The PDK used here is ASAP7 with modified .lib files: the timing, capacitance and power values were changed, while the .lef, .gds and wire RC files are unchanged. All results below are for the modified .lib, and differ from what the original PDK gives.

## src/rtl/instr_controller.sv

```systemverilog
// Instruction register, decoder and Moore sequencer for the simple datapath.
// One micro-step per clock; w=1 means idle in WAIT and ready for s/load.
module instr_controller #(
  parameter bit STRICT_DECODE = 1'b1
) (
  input  logic        clk,
  input  logic        reset,
  input  logic        s,
  input  logic        load,
  input  logic [15:0] in,
  output logic        w,
  output logic        illegal,
  output logic [2:0]  readnum,
  output logic [2:0]  writenum,
  output logic        write,
  output logic [1:0]  vsel,
  output logic        loada,
  output logic        loadb,
  output logic        loadc,
  output logic        loads,
  output logic        asel,
  output logic        bsel,
  output logic [1:0]  shift,
  output logic [1:0]  ALUop,
  output logic [15:0] sximm8
);

  typedef enum logic [2:0] {
    S_WAIT,
    S_DECODE,
    S_WR_IMM,
    S_GET_A,
    S_GET_B,
    S_ALU,
    S_WR_REG
  } state_t;

  typedef struct packed {
    logic       w;
    logic       illegal;
    logic [2:0] readnum;
    logic [2:0] writenum;
    logic       write;
    logic [1:0] vsel;
    logic       loada;
    logic       loadb;
    logic       loadc;
    logic       loads;
    logic       asel;
    logic       bsel;
    logic [1:0] shift;
    logic [1:0] aluop;
  } ctl_t;

  state_t      state;
  state_t      nxt_state;
  logic [15:0] ir;
  logic [15:0] nxt_ir;
  ctl_t        ctl;

  // First micro-step after DECODE for a given instruction; WAIT means undecodable.
  function automatic state_t decode_target(input logic [15:0] i);
    case ({i[15:13], i[12:11]})
      5'b110_10: decode_target = S_WR_IMM;
      5'b110_00: decode_target = S_GET_B;
      5'b101_11: decode_target = S_GET_B;
      5'b101_00,
      5'b101_01,
      5'b101_10: decode_target = S_GET_A;
      default:   decode_target = S_WAIT;
    endcase
  endfunction

  function automatic state_t next_state(input state_t st, input logic [15:0] i,
                                        input logic start);
    case (st)
      S_WAIT:   next_state = start ? S_DECODE : S_WAIT;
      S_DECODE: next_state = decode_target(i);
      S_GET_A:  next_state = S_GET_B;
      S_GET_B:  next_state = S_ALU;
      S_ALU:    next_state = (i[15:11] == 5'b101_01) ? S_WAIT : S_WR_REG;
      default:  next_state = S_WAIT;
    endcase
  endfunction

  function automatic ctl_t ctl_for(input state_t st, input logic [15:0] i);
    logic mov_reg;
    logic is_cmp;
    mov_reg = (i[15:13] == 3'b110);
    is_cmp  = (i[15:11] == 5'b101_01);
    ctl_for = '0;
    case (st)
      S_WAIT:   ctl_for.w = 1'b1;
      S_DECODE: ctl_for.illegal = STRICT_DECODE && (decode_target(i) == S_WAIT);
      S_WR_IMM: begin
        ctl_for.write    = 1'b1;
        ctl_for.writenum = i[10:8];
        ctl_for.vsel     = 2'b10;
      end
      S_GET_A: begin
        ctl_for.readnum = i[10:8];
        ctl_for.loada   = 1'b1;
      end
      S_GET_B: begin
        ctl_for.readnum = i[2:0];
        ctl_for.loadb   = 1'b1;
      end
      S_ALU: begin
        ctl_for.shift = i[4:3];
        ctl_for.asel  = mov_reg;
        ctl_for.aluop = mov_reg ? 2'b00 : i[12:11];
        ctl_for.loads = is_cmp;
        ctl_for.loadc = !is_cmp;
      end
      S_WR_REG: begin
        ctl_for.write    = 1'b1;
        ctl_for.writenum = i[7:5];
      end
      default: ctl_for = '0;
    endcase
  endfunction

  // IR is only writable while idle; a simultaneous s executes the freshly loaded word.
  assign nxt_ir    = (state == S_WAIT && load) ? in : ir;
  assign nxt_state = next_state(state, nxt_ir, s);

  // NOTE: outputs are registered by decoding the *next* state and IR, so they
  // stay pure Moore functions of the current state without a combinational path.
  always_ff @(posedge clk) begin
    if (reset) begin
      state <= S_WAIT;
      ir    <= '0;
      ctl   <= ctl_for(S_WAIT, '0);
    end else begin
      state <= nxt_state;
      ir    <= nxt_ir;
      ctl   <= ctl_for(nxt_state, nxt_ir);
    end
  end

  assign w        = ctl.w;
  assign illegal  = ctl.illegal;
  assign readnum  = ctl.readnum;
  assign writenum = ctl.writenum;
  assign write    = ctl.write;
  assign vsel     = ctl.vsel;
  assign loada    = ctl.loada;
  assign loadb    = ctl.loadb;
  assign loadc    = ctl.loadc;
  assign loads    = ctl.loads;
  assign asel     = ctl.asel;
  assign bsel     = ctl.bsel;
  assign shift    = ctl.shift;
  assign ALUop    = ctl.aluop;
  assign sximm8   = {{8{ir[7]}}, ir[7:0]};

endmodule
```

## config.mk

```make
export PLATFORM = asap7
export DESIGN_NAME = instr_controller
export DESIGN_NICKNAME = d
export VERILOG_FILES = /design/src/rtl/instr_controller.sv
export SDC_FILE = /design/constraint.sdc
export NUM_CORES = 1
export LEC_CHECK = 0
export BUFFER_PORTS_ARGS = -buffer_cell BUFx2_ASAP7_75t_R
export CAP_MARGIN = 5
export CORE_ASPECT_RATIO = 1.4
export CORE_MARGIN = 1.5
export CORE_UTILIZATION = 54
export CORNER = TC
export CTS_BUF_LIST = BUFx2_ASAP7_75t_R BUFx4_ASAP7_75t_R BUFx8_ASAP7_75t_R
export DETAILED_ROUTE_END_ITERATION = 16
export PLACE_DENSITY = 0.93
export SLEW_MARGIN = 20
export SYNTH_ARGS = -nofsm -noshare
export SYNTH_HDL_FRONTEND = slang
export SYNTH_SLANG_ARGS = --single-unit
export TC_NLDM_LIB_FILES = /design/modified/asap7sc7p5t_AO_RVT_TT_nldm_211120.lib /design/modified/asap7sc7p5t_INVBUF_RVT_TT_nldm_220122.lib /design/modified/asap7sc7p5t_OA_RVT_TT_nldm_211120.lib /design/modified/asap7sc7p5t_SIMPLE_RVT_TT_nldm_211120.lib /design/modified/asap7sc7p5t_SEQ_RVT_TT_nldm_220123.lib
```

## constraint.sdc

```tcl
# times in ps, capacitances in fF
create_clock -name clk -period 790 [get_ports clk]
set_input_delay 158 -clock clk [delete_from_list [all_inputs] [get_ports clk]]
set_output_delay 158 -clock clk [all_outputs]
set_load 1 [all_outputs]
```

## asap7_excerpts/config.mk

```make
# From asap7/config.mk (excerpt)
# A value set with ?= is a default, which the design's own settings replace.
export DONT_USE_CELLS          = *x1p*_ASAP7* *xp*_ASAP7*
export DONT_USE_CELLS          += SDF* ICG*
export IO_PLACER_H             ?= M4
export IO_PLACER_V             ?= M5
export MIN_ROUTING_LAYER       ?= M2
export MIN_CLK_ROUTING_LAYER   ?= M4
export MAX_ROUTING_LAYER       ?= M7
```

## asap7_excerpts/tech.lef

```lef
# From asap7/lef/asap7_tech_1x_201209.lef (excerpt)
LAYER M2
  TYPE ROUTING ;
  DIRECTION HORIZONTAL ;
  WIDTH 0.018 ;
  PITCH 0.045 0.036 ;
END M2
LAYER M3
  TYPE ROUTING ;
  DIRECTION VERTICAL ;
  PITCH 0.036 ;
  WIDTH 0.018 ;
END M3
LAYER M4
  TYPE ROUTING ;
  DIRECTION HORIZONTAL ;
  PITCH 0.048 ;
  WIDTH 0.024 ;
END M4
LAYER M5
  TYPE ROUTING ;
  DIRECTION VERTICAL ;
  PITCH 0.048 ;
  WIDTH 0.024 ;
END M5
LAYER M6
  TYPE ROUTING ;
  DIRECTION HORIZONTAL ;
  PITCH 0.064 ;
  WIDTH 0.032 ;
END M6
LAYER M7
  TYPE ROUTING ;
  DIRECTION VERTICAL ;
  PITCH 0.064 ;
  WIDTH 0.032 ;
  TYPE ROUTING ;
  DIRECTION VERTICAL ;
END M7
# From asap7/lef/asap7sc7p5t_28_R_1x_220121a.lef (excerpt)
SITE asap7sc7p5t
  CLASS CORE ;
  SIZE 0.054 BY 0.270 ;
END asap7sc7p5t
```

## asap7_excerpts/setRC.tcl

```tcl
# From asap7/setRC.tcl (excerpt)
# Resistance in kohm and capacitance in fF, per um of wire. Final timing uses extracted values instead.
set_layer_rc -layer M2 -resistance 4.62311E-02 -capacitance 1.84542E-01
set_layer_rc -layer M3 -resistance 3.63251E-02 -capacitance 1.53955E-01
set_layer_rc -layer M4 -resistance 2.03083E-02 -capacitance 1.89434E-01
set_layer_rc -layer M5 -resistance 1.93005E-02 -capacitance 1.71593E-01
set_layer_rc -layer M6 -resistance 1.18619E-02 -capacitance 1.76146E-01
set_layer_rc -layer M7 -resistance 1.25311E-02 -capacitance 1.47030E-01
set_wire_rc -signal -resistance 3.23151E-02 -capacitance 1.73323E-01
set_wire_rc -clock -resistance 5.13971E-02 -capacitance 1.44549E-01
```

## asap7_excerpts/modified/cells.lib

```liberty
/* Modified .lib (not the original ASAP7 values) */
/* Excerpt of the modified library that the flow read. Cells: for some kinds of gate, the type with
   the most total area after synthesis (run 1). Some cells of the worst setup path after synthesis
   (run 1) are included. Delay tables are given for some arcs of that path, cut to the rows and
   columns near its slews and loads. Where several tables fit an arc's edges, the slowest sets its
   delay; tables that set no delay on this path are left out. Further tables are examples, with
   their first few index points only. Units and nominal conditions, the same in each file, are given
   once. Everything else is left out. */
/* /design/modified/asap7sc7p5t_AO_RVT_TT_nldm_211120.lib (modified) */
library (asap7sc7p5t_AO_RVT_TT_nldm_211120) {
  delay_model : table_lookup;
  capacitive_load_unit (1,ff);
  leakage_power_unit : "1pW";
  time_unit : "1ps";
  voltage_unit : "1V";
  nom_voltage : 0.7;
  lu_table_template (delay_template_7x7_x1) {
    variable_1 : input_net_transition;
    variable_2 : total_output_net_capacitance;
  }
  cell (AO221x1_ASAP7_75t_R) {
    area : 0.1458;
    leakage_power () {
      value : 62.6778;
    }
    pin (Y) {
      direction : output;
      function : "(A1 * A2) + (B1 * B2) + (C)";
      timing () {
        related_pin : "B2";
        timing_sense : positive_unate;
        timing_type : combinational;
        when : "(A1 * !A2 * B1 * !C)";
        cell_fall (delay_template_7x7_x1) {
          index_1 ("5, 10, 20");
          index_2 ("1.44, 2.88");
          values ( \
            "35.7468, 42.5856", \
            "37.1715, 44.0165", \
            "40.4579, 47.302" \
          );
        }
      }
      timing () {
        related_pin : "C";
        timing_sense : positive_unate;
        timing_type : combinational;
        when : "(A1 * !A2 * B1 * !B2)";
        cell_fall (delay_template_7x7_x1) {
          index_1 ("20, 40, 80");
          index_2 ("0.72, 1.44");
          values ( \
            "37.9863, 42.1439", \
            "43.4364, 47.5899", \
            "51.9468, 56.2877" \
          );
        }
      }
    }
    pin (A1) {
      direction : input;
      capacitance : 0.571011;
    }
    pin (A2) {
      direction : input;
      capacitance : 0.529503;
    }
    pin (B1) {
      direction : input;
      capacitance : 0.626582;
    }
    pin (B2) {
      direction : input;
      capacitance : 0.586794;
    }
    pin (C) {
      direction : input;
      capacitance : 0.582806;
    }
  }
}
/* /design/modified/asap7sc7p5t_INVBUF_RVT_TT_nldm_220122.lib (modified) */
library (asap7sc7p5t_INVBUF_RVT_TT_nldm_211120) {
  lu_table_template (delay_template_7x7_x1) {
    variable_1 : input_net_transition;
    variable_2 : total_output_net_capacitance;
  }
  power_lut_template (power_template_7x7_x1) {
    variable_1 : input_transition_time;
    variable_2 : total_output_net_capacitance;
  }
  cell (BUFx2_ASAP7_75t_R) {
    area : 0.0729;
    leakage_power () {
      value : 94.1339;
    }
    pin (Y) {
      direction : output;
      function : "A";
    }
    pin (A) {
      direction : input;
      capacitance : 0.678534;
    }
  }
  cell (BUFx6f_ASAP7_75t_R) {
    area : 0.1458;
    pin (Y) {
      direction : output;
      function : "A";
      timing () {
        related_pin : "A";
        timing_sense : positive_unate;
        timing_type : combinational;
        cell_rise (delay_template_7x7_x1) {
          index_1 ("40, 80");
          index_2 ("5.76, 11.52, 23.04");
          values ( \
            "42.4175, 49.106, 61.5535", \
            "53.2024, 60.0073, 72.4709" \
          );
        }
        cell_fall (delay_template_7x7_x1) {
          index_1 ("10, 20, 40, 80");
          index_2 ("5.76, 11.52");
          values ( \
            "31.1005, 36.9776", \
            "36.6271, 42.5049", \
            "46.1796, 52.2616", \
            "59.4567, 65.7925" \
          );
        }
      }
    }
    pin (A) {
      direction : input;
      capacitance : 1.52764;
    }
  }
  cell (INVx1_ASAP7_75t_R) {
    area : 0.04374;
    leakage_power () {
      value : 33.2532;
    }
    pin (Y) {
      direction : output;
      function : "!A";
      timing () {
        related_pin : "A";
        timing_sense : negative_unate;
        timing_type : combinational;
        cell_rise (delay_template_7x7_x1) {
          index_1 ("5, 10");
          index_2 ("0.72, 1.44, 2.88");
          values ( \
            "9.73908, 13.8762, 21.9615", \
            "12.2661, 16.3784, 24.4112" \
          );
        }
      }
      internal_power () {
        related_pin : "A";
        rise_power (power_template_7x7_x1) {
          index_1 ("5, 10, 20");
          index_2 ("0.72, 1.44");
          values ( \
            "0.086319, 0.0885775", \
            "0.0825283, 0.084659", \
            "0.0811991, 0.082546" \
          );
        }
      }
    }
    pin (A) {
      direction : input;
      capacitance : 0.756312;
    }
  }
}
/* /design/modified/asap7sc7p5t_OA_RVT_TT_nldm_211120.lib (modified) */
library (asap7sc7p5t_OA_RVT_TT_nldm_211120) {
  lu_table_template (delay_template_7x7_x1) {
    variable_1 : input_net_transition;
    variable_2 : total_output_net_capacitance;
  }
  power_lut_template (power_template_7x7_x1) {
    variable_1 : input_transition_time;
    variable_2 : total_output_net_capacitance;
  }
  cell (OA211x2_ASAP7_75t_R) {
    area : 0.11664;
    leakage_power () {
      value : 142.601;
    }
    pin (Y) {
      direction : output;
      function : "(A1 * B * C) + (A2 * B * C)";
      timing () {
        related_pin : "B";
        timing_sense : positive_unate;
        timing_type : combinational;
        when : "(A1 * A2 * C)";
        cell_fall (delay_template_7x7_x1) {
          index_1 ("10, 20, 40, 80");
          index_2 ("1.44, 2.88");
          values ( \
            "45.6759, 50.6888", \
            "49.7684, 54.7572", \
            "59.1825, 64.1053", \
            "76.4554, 81.5147" \
          );
        }
      }
      internal_power () {
        related_pin : "C";
        when : "(!A1 * A2 * B)";
        rise_power (power_template_7x7_x1) {
          index_1 ("5, 10, 20");
          index_2 ("1.44, 2.88, 5.76");
          values ( \
            "0.176977, 0.182791, 0.190218", \
            "0.175124, 0.181068, 0.189005", \
            "0.173804, 0.179292, 0.186752" \
          );
        }
      }
    }
    pin (A1) {
      direction : input;
      capacitance : 0.614996;
    }
    pin (A2) {
      direction : input;
      capacitance : 0.651304;
    }
    pin (B) {
      direction : input;
      capacitance : 0.496203;
    }
    pin (C) {
      direction : input;
      capacitance : 0.509612;
    }
  }
}
/* /design/modified/asap7sc7p5t_SIMPLE_RVT_TT_nldm_211120.lib (modified) */
library (asap7sc7p5t_SIMPLE_RVT_TT_nldm_211120) {
  lu_table_template (delay_template_7x7_x1) {
    variable_1 : input_net_transition;
    variable_2 : total_output_net_capacitance;
  }
  cell (AND2x2_ASAP7_75t_R) {
    area : 0.08748;
    leakage_power () {
      value : 83.8802;
    }
    pin (Y) {
      direction : output;
      function : "(A * B)";
    }
    pin (A) {
      direction : input;
      capacitance : 0.512326;
    }
    pin (B) {
      direction : input;
      capacitance : 0.557901;
    }
  }
  cell (AND4x2_ASAP7_75t_R) {
    area : 0.11664;
    pin (Y) {
      direction : output;
      function : "(A * B * C * D)";
      timing () {
        related_pin : "D";
        timing_sense : positive_unate;
        timing_type : combinational;
        cell_rise (delay_template_7x7_x1) {
          index_1 ("5, 10");
          index_2 ("1.44, 2.88, 5.76, 11.52");
          values ( \
            "55.5683, 62.8959, 74.7754, 95.022", \
            "57.0358, 64.3661, 76.2485, 96.4875" \
          );
        }
      }
    }
    pin (A) {
      direction : input;
      capacitance : 0.629748;
    }
    pin (B) {
      direction : input;
      capacitance : 0.584224;
    }
    pin (C) {
      direction : input;
      capacitance : 0.581604;
    }
    pin (D) {
      direction : input;
      capacitance : 0.599765;
    }
  }
  cell (NAND2x1_ASAP7_75t_R) {
    area : 0.08748;
    leakage_power () {
      value : 67.5143;
    }
    pin (Y) {
      direction : output;
      function : "(!A) + (!B)";
      timing () {
        related_pin : "A";
        timing_sense : negative_unate;
        timing_type : combinational;
        cell_rise (delay_template_7x7_x1) {
          index_1 ("5, 10, 20");
          index_2 ("0.72, 1.44, 2.88");
          values ( \
            "8.82053, 11.3401, 16.2544", \
            "10.2786, 12.8809, 17.7788", \
            "13.3881, 15.9413, 20.8999" \
          );
        }
      }
    }
    pin (A) {
      direction : input;
      capacitance : 0.960478;
    }
    pin (B) {
      direction : input;
      capacitance : 0.960621;
    }
  }
  cell (NOR2x1_ASAP7_75t_R) {
    area : 0.08748;
    leakage_power () {
      value : 70.574;
    }
    pin (Y) {
      direction : output;
      function : "(!A * !B)";
      timing () {
        related_pin : "B";
        timing_sense : negative_unate;
        timing_type : combinational;
        cell_fall (delay_template_7x7_x1) {
          index_1 ("20, 40, 80");
          index_2 ("0.72, 1.44");
          values ( \
            "11.3316, 14.3891", \
            "14.82, 18.9872", \
            "19.5827, 25.1817" \
          );
        }
      }
    }
    pin (A) {
      direction : input;
      capacitance : 1.45197;
    }
    pin (B) {
      direction : input;
      capacitance : 1.47491;
    }
  }
  cell (OR2x2_ASAP7_75t_R) {
    area : 0.08748;
    leakage_power () {
      value : 82.6023;
    }
    pin (Y) {
      direction : output;
      function : "(A) + (B)";
      timing () {
        related_pin : "A";
        timing_sense : positive_unate;
        timing_type : combinational;
        cell_rise (delay_template_7x7_x1) {
          index_1 ("5, 10, 20");
          index_2 ("1.44, 2.88");
          values ( \
            "29.7173, 35.136", \
            "32.5508, 37.9951", \
            "37.9593, 43.3334" \
          );
        }
      }
    }
    pin (A) {
      direction : input;
      capacitance : 0.668866;
    }
    pin (B) {
      direction : input;
      capacitance : 0.687408;
    }
  }
  cell (TIELOx1_ASAP7_75t_R) {
    area : 0.04374;
    leakage_power () {
      value : 1.60592;
    }
    pin (L) {
      direction : output;
      function : "0";
    }
  }
}
/* /design/modified/asap7sc7p5t_SEQ_RVT_TT_nldm_220123.lib (modified) */
library (asap7sc7p5t_SEQ_RVT_TT_nldm_220123) {
  lu_table_template (delay_template_7x7) {
    variable_1 : input_net_transition;
    variable_2 : total_output_net_capacitance;
  }
  power_lut_template (passive_power_template_7x1) {
    variable_1 : input_transition_time;
  }
  cell (DFFHQNx1_ASAP7_75t_R) {
    area : 0.2916;
    leakage_power () {
      value : 227.44;
    }
    pin (QN) {
      direction : output;
      function : "IQN";
      timing () {
        related_pin : "CLK";
        timing_sense : non_unate;
        timing_type : rising_edge;
        cell_rise (delay_template_7x7) {
          index_1 ("5, 10, 20");
          index_2 ("0.72, 1.44, 2.88");
          values ( \
            "47.8233, 52.7937, 60.8888", \
            "49.5835, 54.5595, 62.6564", \
            "52.907, 57.8844, 65.9803" \
          );
        }
      }
    }
    pin (CLK) {
      direction : input;
      capacitance : 0.659883;
      internal_power () {
        when : "(!D * !QN)";
        fall_power (passive_power_template_7x1) {
          index_1 ("5, 10, 20");
          values ( \
            "0.338564, 0.336539, 0.333059" \
          );
        }
      }
    }
    pin (D) {
      direction : input;
      capacitance : 0.776763;
    }
    ff (IQN,IQNN) {
      clocked_on : "CLK";
      next_state : "!D";
    }
  }
}
```

(results with the modified .lib)
* After elaboration in Yosys (flattened, before gate mapping)
Index checks and enable logic that the tools add are counted.
** Word-level totals
- Register bits after elaboration :: 40
- Bits in latches :: 0
- Bits in writable memories :: 0
- Bits in read-only memories :: 0
- Input port bits :: 20
- Output and inout bits :: 37
- Word-level logic and storage cells :: 58
- Memories kept :: 0
** Cells by class
- Add/sub/neg operators :: 0
- Multiply operators :: 0
- Div/mod/pow operators :: 0
- Magnitude comparators :: 0
- Eq/ne operators :: 17
- Shift operators :: 0
- Muxes and demuxes :: 13
- Bitwise logic cells :: 2
- Reduce and logical (&&, ||, !) cells :: 10
** Operators with widths (count)
- 5-bit == test (second input constant) :: 6
- 3-bit == test (second input constant) :: 6
- 16-bit 2-to-1 mux :: 1
- 3-bit case mux with 5 select lines :: 1
- 3-bit by 2-bit == test with 1-bit output (second input constant) :: 3
- 3-bit logical NOT :: 3
- 3-bit 2-to-1 mux :: 3
- 3-bit case mux with 3 select lines :: 1
- 4-bit case mux with 2 select lines :: 1
- 3-bit by 1-bit == test with 1-bit output (second input constant) :: 2
- 3-bit case mux with 2 select lines :: 1
- 2-bit OR reduction :: 3
- 3-bit OR reduction :: 2
- 1-bit 2-to-1 mux :: 4
- 2-bit 2-to-1 mux :: 1
- 1-bit NOT :: 2
- 1-bit logical AND :: 1
- 1-bit logical NOT :: 1

* Longest topological paths before layout
Gate-level depths: netlist (run 1).
- Depth in word-level cells :: 11
- Gate-level depth with buffers :: 9
- Depth with buffers taken out :: 6

* Worst setup path before layout (run 1)
No wires, ideal clock.
- Path type :: input to register
- Start :: in load
- End :: reg ctl, in the netlist illegal
- Arrival :: 508.1 ps
- Setup slack :: 273.9 ps
- Cell stages on the path :: 8
- Path buffers :: 2
- Path through :: AND4x2 -> BUFx6f -> NOR2x1 -> AO221x1 -> AO221x1 -> BUFx6f -> OA211x2 -> OA211x2
** On the way
- Cells in the longest elaborated chain, start to end :: 9
- Elaborated cells between the ends (all ways) :: 19
** Ends and longest elaborated chain
- start: declaration :: RTL line 9 : input logic load,
- 1-bit logical AND (*) :: RTL line 124 : assign nxt_ir = (state == S_WAIT && load) ? in : ir;
- 16-bit 2-to-1 mux (*) :: RTL line 124
- 5-bit == test, on equally long branches :: RTL line 63, 81
- 3-bit OR reduction or 2-bit OR reduction (tied branches)
- 3-bit case mux with 3 select lines :: RTL line 63 : case ({i[15:13], i[12:11]})
- 3-bit case mux with 5 select lines :: RTL line 76 : case (st)
- 3-bit by 1-bit == test with 1-bit output :: RTL line 92 : case (st)
- 1-bit NOT (no line)
- 2-bit OR reduction (no line)
- end signal: assignment :: RTL line 133 : ctl <= ctl_for(S_WAIT, '0);
- end signal: assignment :: RTL line 137 : ctl <= ctl_for(nxt_state, nxt_ir);
- end: declaration :: RTL line 59 : ctl_t ctl;
Mark *: on every way between the ends. The rest lies on a longest branch, timed or not. The select of a mux whose other input is x is not followed.
A chain may end at the register's enable or synchronous reset.

* Worst setup path in the final report (run 1)
- Start :: reg state[2]
- End :: reg ctl, in the netlist illegal
** On the way
- Cells in the longest elaborated chain, start to end :: 10
- Elaborated cells between the ends (all ways) :: 24
** Ends and longest elaborated chain
- start: declaration :: RTL line 55 : state_t state;
- start signal: assignment :: RTL line 135 : state <= nxt_state;
- 3-bit logical NOT :: RTL line 76, 124
- 1-bit logical AND :: RTL line 124
- 16-bit 2-to-1 mux :: RTL line 124
- 5-bit == test, on equally long branches :: RTL line 63, 81
- 3-bit OR reduction or 2-bit OR reduction (tied branches)
- 3-bit case mux with 3 select lines :: RTL line 63
- 3-bit case mux with 5 select lines :: RTL line 76
- 3-bit by 1-bit == test with 1-bit output :: RTL line 92
- 1-bit NOT (no line)
- 2-bit OR reduction (no line)
Several ways; a longest one is shown, not always the timed one. The select of a mux whose other input is x is not followed.

* Cells and area after synthesis (run 1), for the excerpt's cell types
** Instances and area
- DFFHQNx1 :: count 38, area of all instances 11.081 um2
- INVx1 :: count 47, area of all instances 2.056 um2
- OA211x2 :: count 17, area of all instances 1.983 um2
- BUFx2 :: count 25, area of all instances 1.822 um2
- AND2x2 :: count 13, area of all instances 1.137 um2
- NOR2x1 :: count 13, area of all instances 1.137 um2
- NAND2x1 :: count 12, area of all instances 1.050 um2
- OR2x2 :: count 10, area of all instances 0.875 um2
- AO221x1 :: count 3, area of all instances 0.437 um2
- BUFx6f :: count 3, area of all instances 0.437 um2
- AND4x2 :: count 1, area of all instances 0.117 um2
- TIELOx1 :: count 1, area of all instances 0.044 um2
- other types (17) :: count 49, area of all instances 5.365 um2
- all cells :: count 232, area of all instances 27.542 um2

* Slew, load and delay along the worst setup path after synthesis (run 1)
No wires, ideal clock.
** Launch
- Path type :: input to register
- Arrival at the input port :: 158.0 ps
** Arcs
- AND4x2 :: arc D to Y, edges rise to rise, input transition 0.0 ps, fanout 5, load capacitance 4.26 fF, arc delay 67.1 ps
- BUFx6f :: arc A to Y, edges rise to rise, input transition 46.2 ps, fanout 10, load capacitance 7.93 fF, arc delay 46.6 ps
- NOR2x1 :: arc B to Y, edges rise to fall, input transition 26.4 ps, fanout 2, load capacitance 1.27 fF, arc delay 15.1 ps
- AO221x1 :: arc C to Y, edges fall to fall, input transition 21.4 ps, fanout 1, load capacitance 0.58 fF, arc delay 37.6 ps
- AO221x1 :: arc B2 to Y, edges fall to fall, input transition 13.4 ps, fanout 1, load capacitance 1.53 fF, arc delay 38.7 ps
- BUFx6f :: arc A to Y, edges fall to fall, input transition 20.5 ps, fanout 10, load capacitance 9.50 fF, arc delay 40.7 ps
- OA211x2 :: arc B to Y, edges fall to fall, input transition 24.3 ps, fanout 2, load capacitance 1.97 fF, arc delay 53.6 ps
- OA211x2 :: arc C to Y, edges fall to fall, input transition 21.7 ps, fanout 1, load capacitance 0.77 fF, arc delay 50.7 ps
** End of the path
- Arrival :: 508.1 ps
- Required time :: 782.0 ps
- Setup slack :: 273.9 ps

(results with the modified .lib)
==> flow_summary.json, run 1 <==
{
  "clockRootBuffer": "BUFx2",
  "syn_area_um2": 27.5,
  "filler_cell_count": 273,
  "critPathKind": "flop to flop",
  "cts_setup_buffers": 0,
  "max_freq_mhz": 1800,
  "hp-start": "ir[9]$_SDFF_PP0_",
  "cts.sinks": 38,
  "ctsResizeCount": 0,
  "tightest_slew_ps": 190,
  "outcome": "complete, no violations",
  "wl_m4_um": 34,
  "r2r_slack_ps": 235,
  "rr_endpoint": "illegal$_SDFF_PP0_",
  "area_delta_synth_final_pct": 15.1,
  "hold_violations": 0,
  "final_area_um2": 31.7,
  "maxCapViolCount": 0,
  "hold_path.class": "flop to flop",
  "nNetsFinal": 287,
  "start_util_pct": 56.7,
  "dieArea_um2": 103,
  "coreArea_um2": 48.6,
  "p_leak_nw": 21.4,
  "ff2ff_path_depth": 6,
  "hold_end": "ir[9]$_SDFF_PP0_",
  "period_share_pct": 70.2,
  "overflow": 0,
  "power_density_nw_per_um2": 2840,
  "max_slew_margin_pct": 40.7,
  "synth.ff_latch_count": 38,
  "grt.total_usage_pct": 6.03,
  "cts_buffer_depth": 2,
  "crit_arrival_ps": 653,
  "die_w_um": 9.04,
  "ant_nets": 0,
  "gp_congestion": 0.504,
  "final_cells": 328,
  "final-setup-viol-count": 0,
  "clk_latency_ps": 98,
  "fin_crit_ps": 555,
  "portBuffers": 54,
  "drt_pre_antenna_iters": 4,
  "cts_buffers": 5,
  "yosys.cell_types.count": 29,
  "dpl.cell_count": 320,
  "fp.dieH_um": 11.4,
  "yosysWarnings": 1,
  "cts_tree": "built",
  "vias": 1870,
  "rsz0062_at_grt": "no",
  "synth_cells": 232,
  "dpl.hpwl_um": 417,
  "cts_max_level": 2,
  "critPathRequiredTime_ps": 888,
  "tns_ps": 0,
  "final_common_cell": "BUFx2",
  "max-vdd-ir-drop_mv": 0.712,
  "start_kind": "flop",
  "wl_m2_um": 177,
  "final_cell_mix": "BUFx2 (59), INVx1 (47), DFFHQNx1 (38)",
  "antenna_cells": 0,
  "wire_per_inst_um": 1.52,
  "final_max_slew_viol_count": 0,
  "ys_seq_area_share_pct": 40.2,
  "reg2reg_from": "state[2]$_SDFF_PP0_",
  "layout-drive-gt1-share_pct": 42.9,
  "end_kind": "flop",
  "placementRows": 30,
  "hold-path-cell-count": 2,
  "ctsHoldBuffers": 0,
  "placed_cell_area_um2": 31.1,
  "num_io_pins": 57,
  "grt_max_degree": 20,
  "grt_pass1_wl_um": 793,
  "via_per_inst": 5.70,
  "clk_pin_slew_worst_paths_ps": 73,
  "syn_avg_cell_area_um2": 0.119,
  "fin_skew_ps": 10.2,
  "drc": 0,
  "route.m3.wl_um": 254,
  "path_max_fanout": 19,
  "drtIter0Drc": 63,
  "wl_um": 499,
  "grt_pass1_vias": 1832
}
## logic make-up after synthesis
| logic type | synth area share (%) |
|---|---|
| other | 0.159 |
| buffers and inverters | 15.7 |
| and+or+nand+nor | 25.7 |
| AOI/OAI and AO/OA | 18.3 |
| DFF | 40.2 |
## metrics by stage
stage | util (%) | hold WS (ps) | setup slack, ps | total power, mW
global route | 65.3 | 84.8 | 225 | 0.0932
CTS | 65.3 | 82.5 | 239 | 0.0903
floorplan | - | 79.9 | 274 | 0.0556
global placement | 64.1 | 82.4 | 181 | 0.0587
finish | 65.3 | 82.3 | 235 | 0.0901
detailed placement | 64.1 | 83.4 | 175 | 0.0589
## sequential cells by signal (all words and copies together), names as in the netlist, 2 cells and up
register  count
ir           16
readnum       3
state         3
writenum      3
ALUop         2
shift         2
## routing by layer
layer	GRT usage, %	share of wire [%]	vias to the layer above
M5	3.49	6.6	0
M6	0	0	0
M4	1.79	6.8	34
M1	-	-	804
M7	0	0	-
M2	11.3	35	928
M3	12.7	51	104
## critical path, stage by stage, from the launching register on
cell and delay (ps):
DFFHQNx1 103, AND4x2 136, AND4x1 75, AOI211x1 18, AO221x1 82, OA211x2 84, OA211x2 52
## worst max path at each step
stage	from	endpoint	slack, ps
6_report	state[2]$_SDFF_PP0_	illegal$_SDFF_PP0_	235
5_1_grt	state[2]$_SDFF_PP0_	illegal$_SDFF_PP0_	225
4_1_cts	state[2]$_SDFF_PP0_	illegal$_SDFF_PP0_	239
3_5_place_dp	load	illegal$_SDFF_PP0_	175
3_3_place_gp	load	illegal$_SDFF_PP0_	181
2_1_floorplan	load	illegal$_SDFF_PP0_	274
## cells in the mapped netlist (all sizes together)
| library cell | instances | area, um2 |
|---|---|---|
| OA21 | 8 | 0.816 |
| OR2 | 10 | 0.875 |
| NAND2 | 12 | 1.05 |
| OR4 | 7 | 0.714 |
| OR3 | 4 | 0.350 |
| AOI21 | 1 | 0.117 |
| DFFHQN | 38 | 11.1 |
| AND3 | 6 | 0.525 |
| BUF | 28 | 2.26 |
| OAI22 | 3 | 0.437 |
| TIELO | 1 | 0.0437 |
| AND5 | 1 | 0.117 |
| AO221 | 3 | 0.437 |
| NAND3 | 1 | 0.160 |
| AND4 | 6 | 0.627 |
| AO21 | 5 | 0.452 |
| AO31 | 1 | 0.233 |
| OA211 | 17 | 1.98 |
| NOR2 | 13 | 1.14 |
| OAI21 | 2 | 0.233 |
| AOI22 | 1 | 0.146 |
| OR5 | 2 | 0.233 |
| INV | 47 | 2.06 |
| AND2 | 14 | 1.28 |
| AOI211 | 1 | 0.175 |
## where the power goes
group | internal, mW | switching [mW]
sequential | 0.0349 | 0.00156
clock | 0.00740 | 0.0252
combinational | 0.00831 | 0.0127
## layout make-up
class                           instances  area (um2)  share of cell area [%]
Tap cell                               60        1.75                    5.52
Inverter                               47        2.06                    6.49
Multi-Input combinational cell        118        12.1                    38.2
Clock inverter                          3       0.233                   0.736
Sequential cell                        38        11.1                    35.0
Tie cell                                2      0.0875                   0.276
Timing Repair Buffer                   55        4.02                    12.7
Clock buffer                            5       0.365                    1.15
(Power assumes the default switching activity.)
==> run 2: changes to the inputs <==
--- a/config.mk
+++ b/config.mk
@@ -9,11 +9,11 @@
 export CAP_MARGIN = 5
 export CORE_ASPECT_RATIO = 1.4
 export CORE_MARGIN = 1.5
-export CORE_UTILIZATION = 54
+export CORE_UTILIZATION = 50
 export CORNER = TC
 export CTS_BUF_LIST = BUFx2_ASAP7_75t_R BUFx4_ASAP7_75t_R BUFx8_ASAP7_75t_R
 export DETAILED_ROUTE_END_ITERATION = 16
-export PLACE_DENSITY = 0.93
+export PLACE_DENSITY = 0.91
 export SLEW_MARGIN = 20
 export SYNTH_ARGS = -nofsm -noshare
 export SYNTH_HDL_FRONTEND = slang
==> constraint.sdc (replaced) <==
# times in ps, capacitances in fF
create_clock -name clk -period 495 [get_ports clk]
set_input_delay 99 -clock clk [delete_from_list [all_inputs] [get_ports clk]]
set_output_delay 99 -clock clk [all_outputs]
set_load 1 [all_outputs]
(results with the modified .lib)
==> run 2 against run 1 <==
  * Final cell count rose by 6.1%
  * Utilization fell by 3.3 points
  * Setup slack got worse by 220 ps
  * Wire length rose by 3.8%
  * Clock power rose by 72%
  * Via count rose by 7.2%
  * Worst hold slack got worse by 49 ps
  * Sequential power rose by 59%
  * Global-route usage fell by 0.24 points
  * Largest power group unchanged
==> flow_summary.json, run 2 (synthesis gave the netlist of run 1 again) <==
{
  "hold-path-cell-count": 2,
  "p_int_mw": 0.0833,
  "critPathKind": "flop to flop",
  "hold_path.class": "input port to flop",
  "maxCapViolCount": 0,
  "rr_endpoint": "vsel[1]$_SDFF_PP0_",
  "r2r_slack_ps": 12,
  "dpl.hpwl_um": 432,
  "grt.total_usage_pct": 5.79,
  "cts_tree": "built",
  "p_sw_share_pct": 44.5,
  "clk_pin_slew_worst_paths_ps": 78,
  "antenna_cells": 0,
  "drc": 0,
  "period_share_pct": 97.6,
  "start_kind": "flop",
  "path_max_fanout": 11,
  "cts_buffers": 5,
  "p_leak_nw": 23.2,
  "die_w_um": 9.27,
  "area_delta_synth_final_pct": 20.8,
  "clock_power_share_pct": 37.3,
  "final-setup-viol-count": 0,
  "cts_setup_buffers": 0,
  "wl_um": 518,
  "final_cell_mix": "BUFx2 (59), INVx1 (47), DFFHQNx1 (38)",
  "ant_nets": 0,
  "hold_end": "ir[4]$_SDFF_PP0_",
  "fin_hold_ws_ps": 33.7,
  "dieArea_um2": 109,
  "p_switching_mw": 0.0669,
  "layout-drive-gt1-share_pct": 46.1,
  "clk_latency_ps": 102,
  "hp-start": "in[4]",
  "pwr-share-comb_pct": 24.0,
  "end_kind": "flop",
  "num_io_pins": 57,
  "drt_pre_antenna_iters": 3,
  "gp_congestion": 0.547,
  "overflow": 0,
  "vias": 2004,
  "cts_buffer_depth": 2,
  "power_density_nw_per_um2": 4520,
  "filler_cell_count": 298,
  "max_freq_mhz": 2070,
  "fp.dieH_um": 11.8,
  "grt_pass1_wl_um": 819,
  "coreArea_um2": 53.7,
  "outcome": "complete, no violations",
  "rsz0062_at_grt": "no",
  "clockRootBuffer": "BUFx2",
  "regMostFlops": "ir",
  "max_slew_margin_pct": 68.6,
  "cts.sinks": 38,
  "final_max_slew_viol_count": 0,
  "grt_pass1_vias": 1899,
  "reg2reg_from": "state[1]$_SDFF_PP0_",
  "fin_skew_ps": 10.5,
  "ff2ff_path_depth": 7,
  "wire_per_inst_um": 1.49,
  "p_total_mw": 0.150,
  "fin_crit_ps": 483,
  "grt_max_degree": 15,
  "nNetsFinal": 303,
  "max-vdd-ir-drop_mv": 1.10,
  "placementRows": 32,
  "hold_violations": 0,
  "start_util_pct": 51.3,
  "portBuffers": 54,
  "critPathRequiredTime_ps": 578,
  "cts_max_level": 2,
  "critPathLaunch": "state[1]$_SDFF_PP0_",
  "final_common_cell": "BUFx2",
  "via_per_inst": 5.76,
  "crit_arrival_ps": 566,
  "seqPwrFrac_pct": 38.7,
  "largest_reg_flops": 16,
  "drtIter0Drc": 34,
  "tightest_slew_ps": 100
}
==> run 2: changes by cell type in the layout (fill, tap and decap cells not counted) <==
cell	before	now
INVx5	1	0
BUFx3	1	17
INVx2	1	0
INVx3	1	0
INVx4	0	2
INVx6	0	1
==> run 2: worst max-delay path by stage <==
stage	to	slack, ps	cells after the start
final	vsel[1]$_SDFF_PP0_	12	7
after global routing	vsel[1]$_SDFF_PP0_	3	7
after detailed placement	vsel[1]$_SDFF_PP0_	-14	8
after CTS	vsel[1]$_SDFF_PP0_	10	7
after global placement	vsel[1]$_SDFF_PP0_	-9	8
after floorplan	illegal$_SDFF_PP0_	38	8
==> run 2: cell type report <==
cell class	instances	area (um2)	area share [%]
Clock buffer	5	0.365	1.10
Clock inverter	3	0.292	0.876
Tie cell	2	0.0875	0.263
Inverter	47	2.06	6.18
Tap cell	64	1.87	5.61
Timing Repair Buffer	71	5.42	16.3
Multi-Input combinational cell	118	12.1	36.4
Sequential cell	38	11.1	33.3
==> run 2: stage by stage <==
| step | utilization, % | worst slack [ps] | TNS [ps] | cell area [um2] | cells |
|---|---|---|---|---|---|
| after floorplan | - | 37.9 | 0 | 27.6 | 233 |
| after global routing | 62.0 | 3.40 | 0 | 33.3 | 348 |
| final | 62.0 | 11.7 | 0 | 33.3 | 348 |
| after CTS | 62.0 | 10.1 | 0 | 33.3 | 348 |
| after global placement | 60.8 | -9.00 | -20.5 | 32.6 | 340 |
| after detailed placement | 60.8 | -14.2 | -59.1 | 32.6 | 340 |
==> run 2: critical path, cell delays in order, from the launching register on <==
cell and delay, ps:
DFFHQNx1 88, AND4x2 99, BUFx3 61, OR3x1 34, AND2x2 41, OA21x2 39, AO21x2 32, AND5x1 69
==> run 2: repair_timing <==
action / CTS / global route
endpoints found under the setup margin: 0 / 1
hold buffers: 0 / 0
resized for setup: 0 / 0
==> run 2: power groups by stage <==
stage / Clock, mW / Sequential (mW) / Combinational (mW)
2_1_floorplan: 0 / 0.0601 / 0.0285
3_3_place_gp: 0 / 0.0604 / 0.0357
3_5_place_dp: 0 / 0.0605 / 0.0360
4_1_cts: 0.0558 / 0.0582 / 0.0362
5_1_grt: 0.0587 / 0.0585 / 0.0379
6_report: 0.0560 / 0.0582 / 0.0361
==> run 2: per-layer routing <==
metal | GRT usage (%) | wire, um | up-vias
M1 | - | - | 836
M2 | 10.6 | 180 | 1027
M3 | 12.1 | 255 | 108
M4 | 2.26 | 47 | 33
M5 | 3.28 | 35 | 0
M6 | 0 | 0 | 0
M7 | 0 | 0 | -
==> run 3: changes to the inputs <==
--- a/config.mk
+++ b/config.mk
@@ -5,6 +5,7 @@
 export SDC_FILE = /design/constraint.sdc
 export NUM_CORES = 1
 export LEC_CHECK = 0
+export ABC_AREA = 1
 export BUFFER_PORTS_ARGS = -buffer_cell BUFx2_ASAP7_75t_R
 export CAP_MARGIN = 5
 export CORE_ASPECT_RATIO = 1.4
@@ -13,7 +14,7 @@
 export CORNER = TC
 export CTS_BUF_LIST = BUFx2_ASAP7_75t_R BUFx4_ASAP7_75t_R BUFx8_ASAP7_75t_R
 export DETAILED_ROUTE_END_ITERATION = 16
-export PLACE_DENSITY = 0.91
+export PLACE_DENSITY = 0.9
 export SLEW_MARGIN = 20
 export SYNTH_ARGS = -nofsm -noshare
 export SYNTH_HDL_FRONTEND = slang
(results with the modified .lib)
==> run 3 against run 2 <==
  * Clock-buffer cell count stayed put
  * Total power is 3.7% higher
  * Via count is 8.3% lower
  * Synthesized cell count is 6.0% higher
  * Clock power is 6.6% lower
  * Largest power group unchanged
  * Highest routed layer unchanged
  * First-iteration DRC count is 82% lower
  * Critical endpoint is now writenum[0]$_SDFF_PP0_
  * Cell area is 2.0% higher
  * Setup slack better by 50 ps
  * Synthesized area is 5.7% higher
  * Final cell count is 1.4% higher
  * Register-to-register slack better by 50 ps
==> flow_summary.json, run 3 <==
{
  "tightest_slew_ps": 149,
  "ant_nets": 0,
  "clockRootBuffer": "BUFx2",
  "syn_area_um2": 29.1,
  "start_kind": "flop",
  "synth_area_leader_cell": "DFFHQNx1",
  "cts.sinks": 38,
  "regMostFlops": "ir",
  "period_share_pct": 87.6,
  "yosys.cell_types.count": 21,
  "die_w_um": 9.45,
  "nNetsFinal": 308,
  "path_max_fanout": 10,
  "r2r_slack_ps": 62,
  "critPathRequiredTime_ps": 577,
  "synth_cells": 246,
  "final_common_cell": "BUFx2",
  "max-vdd-ir-drop_mv": 1.01,
  "synth.area.top_cells": "DFFHQNx1 (38%), NAND2x1 (11%), NOR2x1 (8.4%)",
  "synth.ff_latch_count": 38,
  "critPathKind": "flop to flop",
  "route.m3.wl_um": 248,
  "wl_m2_um": 167,
  "yosysTopAreaCellShare_pct": 38.1,
  "yosysWarnings": 1,
  "critPathSlowestCell": "DFFHQNx1",
  "num_io_pins": 57,
  "portBuffers": 54,
  "dieArea_um2": 114,
  "drtIter0Drc": 6,
  "cp_num_buf_inv": 0,
  "wl_um": 493,
  "grt_pass1_vias": 1839,
  "p_leak_nw": 22.0,
  "cts_buffers": 5,
  "final-setup-viol-count": 0,
  "clk_pin_slew_worst_paths_ps": 75,
  "syn_avg_cell_area_um2": 0.118,
  "outcome": "complete, no violations",
  "clk_latency_ps": 98,
  "layout-drive-gt1-share_pct": 32.9,
  "max_slew_margin_pct": 53.6,
  "largest_reg_flops": 16,
  "final_cell_mix": "BUFx2 (59), INVx1 (46), DFFHQNx1 (38)",
  "grt_max_degree": 20,
  "start_util_pct": 52.4,
  "coreArea_um2": 55.5,
  "slowest_delay_ps": 84,
  "crit_arrival_ps": 515,
  "fin_ws_ps": 61.6,
  "via_per_inst": 5.20,
  "ctsResizeCount": 0,
  "max_freq_mhz": 2310,
  "crit_family": "simple AND/OR/NAND/NOR gates",
  "vias": 1837,
  "synth_common_cells": "INVx1 (46), DFFHQNx1 (38), NAND2x1 (36), NOR2x1 (28), BUFx2 (21)",
  "overflow": 0,
  "dpl.hpwl_um": 416,
  "wire_per_inst_um": 1.40,
  "filler_cell_count": 280,
  "cts_max_level": 2,
  "antenna_cells": 0,
  "tns_ps": 0,
  "grt_pass1_wl_um": 818,
  "fin_util_pct": 61.1,
  "power_density_nw_per_um2": 4590,
  "ys_seq_area_share_pct": 38.1,
  "yosysMostFrequentCell": "INVx1",
  "maxCapViolCount": 0,
  "hold_violations": 0,
  "end_kind": "flop",
  "placementRows": 32,
  "final_max_slew_viol_count": 0,
  "drt_pre_antenna_iters": 3,
  "drc": 0,
  "cts_setup_buffers": 0,
  "fin_skew_ps": 11.1,
  "area_delta_synth_final_pct": 16.6,
  "grt.total_usage_pct": 5.56,
  "synthFlopType": "DFFHQNx1",
  "wl_m4_um": 42,
  "crit_chain": "NAND2x2 > NOR2x2 > NAND2x1 > NAND2x2 > NAND2x1 > NOR2x2 > NAND3x2 > NAND2x1 > AOI21x1 > NAND2x2 > AOI21x1",
  "cts_buffer_depth": 2,
  "gp_congestion": 0.524,
  "synthArstFlopShare_pct": 0,
  "fin_crit_ps": 433,
  "hold_path.class": "input port to flop",
  "fp.dieH_um": 12.0,
  "cts_tree": "built",
  "ctsHoldBuffers": 0,
  "rsz0062_at_grt": "no",
  "pre_cts_ws_ps": 38.4
}
## run 3: cell count changes in the layout (fill, tap and decap cells not counted), sizes merged, moves of 8 or more
cell and change:
AND2 -9, NAND2 +33, OR2 -9, BUF -15, NOR2 +17, NAND3 +8
AOI21 +8, OA211 -17
## run 3: final cells by class
type / count / area (um2) / share of cell area, %
tie: 2 / 0.0875 / 0.258
timing repair buffer: 56 / 4.11 / 12.1
multi-input combinational: 132 / 13.8 / 40.6
clock buffer: 5 / 0.365 / 1.07
clock inverter: 3 / 0.233 / 0.688
tap: 64 / 1.87 / 5.50
inverter: 53 / 2.42 / 7.13
sequential: 38 / 11.1 / 32.7
## run 3: logic make-up (layout without fill, tap and decap cells)
| group | count (synthesis) | after routing | share of synthesized area [%] |
|---|---|---|---|
| and+or+nand+nor | 97 | 97 | 34.1 |
| buffers and inverters | 75 | 117 | 14.5 |
| DFF | 38 | 38 | 38.1 |
| other | 1 | 2 | 0.150 |
| AOI/OAI and AO/OA | 35 | 35 | 13.2 |
## run 3: stage by stage
| step | std cells | area (um2) | power, mW | hold slack, ps |
|---|---|---|---|---|
| after floorplan | 247 | 29.1 | 0.0999 | 79.6 |
| after global placement | 345 | 33.3 | 0.105 | 81.7 |
| after detailed placement | 345 | 33.3 | 0.106 | 82.5 |
| after CTS | 353 | 33.9 | 0.157 | 25.6 |
| after global routing | 353 | 33.9 | 0.161 | 21.6 |
| final | 353 | 33.9 | 0.156 | 25.8 |
## run 3: worst paths after layout
kind | to | depth (start not counted) | start
max | writenum[0]$_SDFF_PP0_ | 11 | state[1]$_SDFF_PP0_
min | ir[6]$_SDFF_PP0_ | 3 | in[6]
max reg2reg | writenum[0]$_SDFF_PP0_ | 11 | state[1]$_SDFF_PP0_
min reg2reg | ir[5]$_SDFF_PP0_ | 3 | ir[5]$_SDFF_PP0_
## run 3: metal layers
layer  part of all wire (%)  track usage [%]  up-vias
M2                       34             10.0      899
M4                      8.5             2.39       40
M5                      7.1             2.75        0
M1                        -                -      796
M6                        0                0        0
M7                        0                0        -
M3                       50             11.9      102
## run 3: power breakdown
| group | switching (mW) | internal (mW) |
|---|---|---|
| Sequential | 0.00243 | 0.0564 |
| Clock | 0.0405 | 0.0118 |
| Combinational | 0.0315 | 0.0131 |
## run 3: tightest hold or removal path, stage by stage
cell     delay [ps]
BUFx2            24
NAND2x1          14
AOI21x1          14
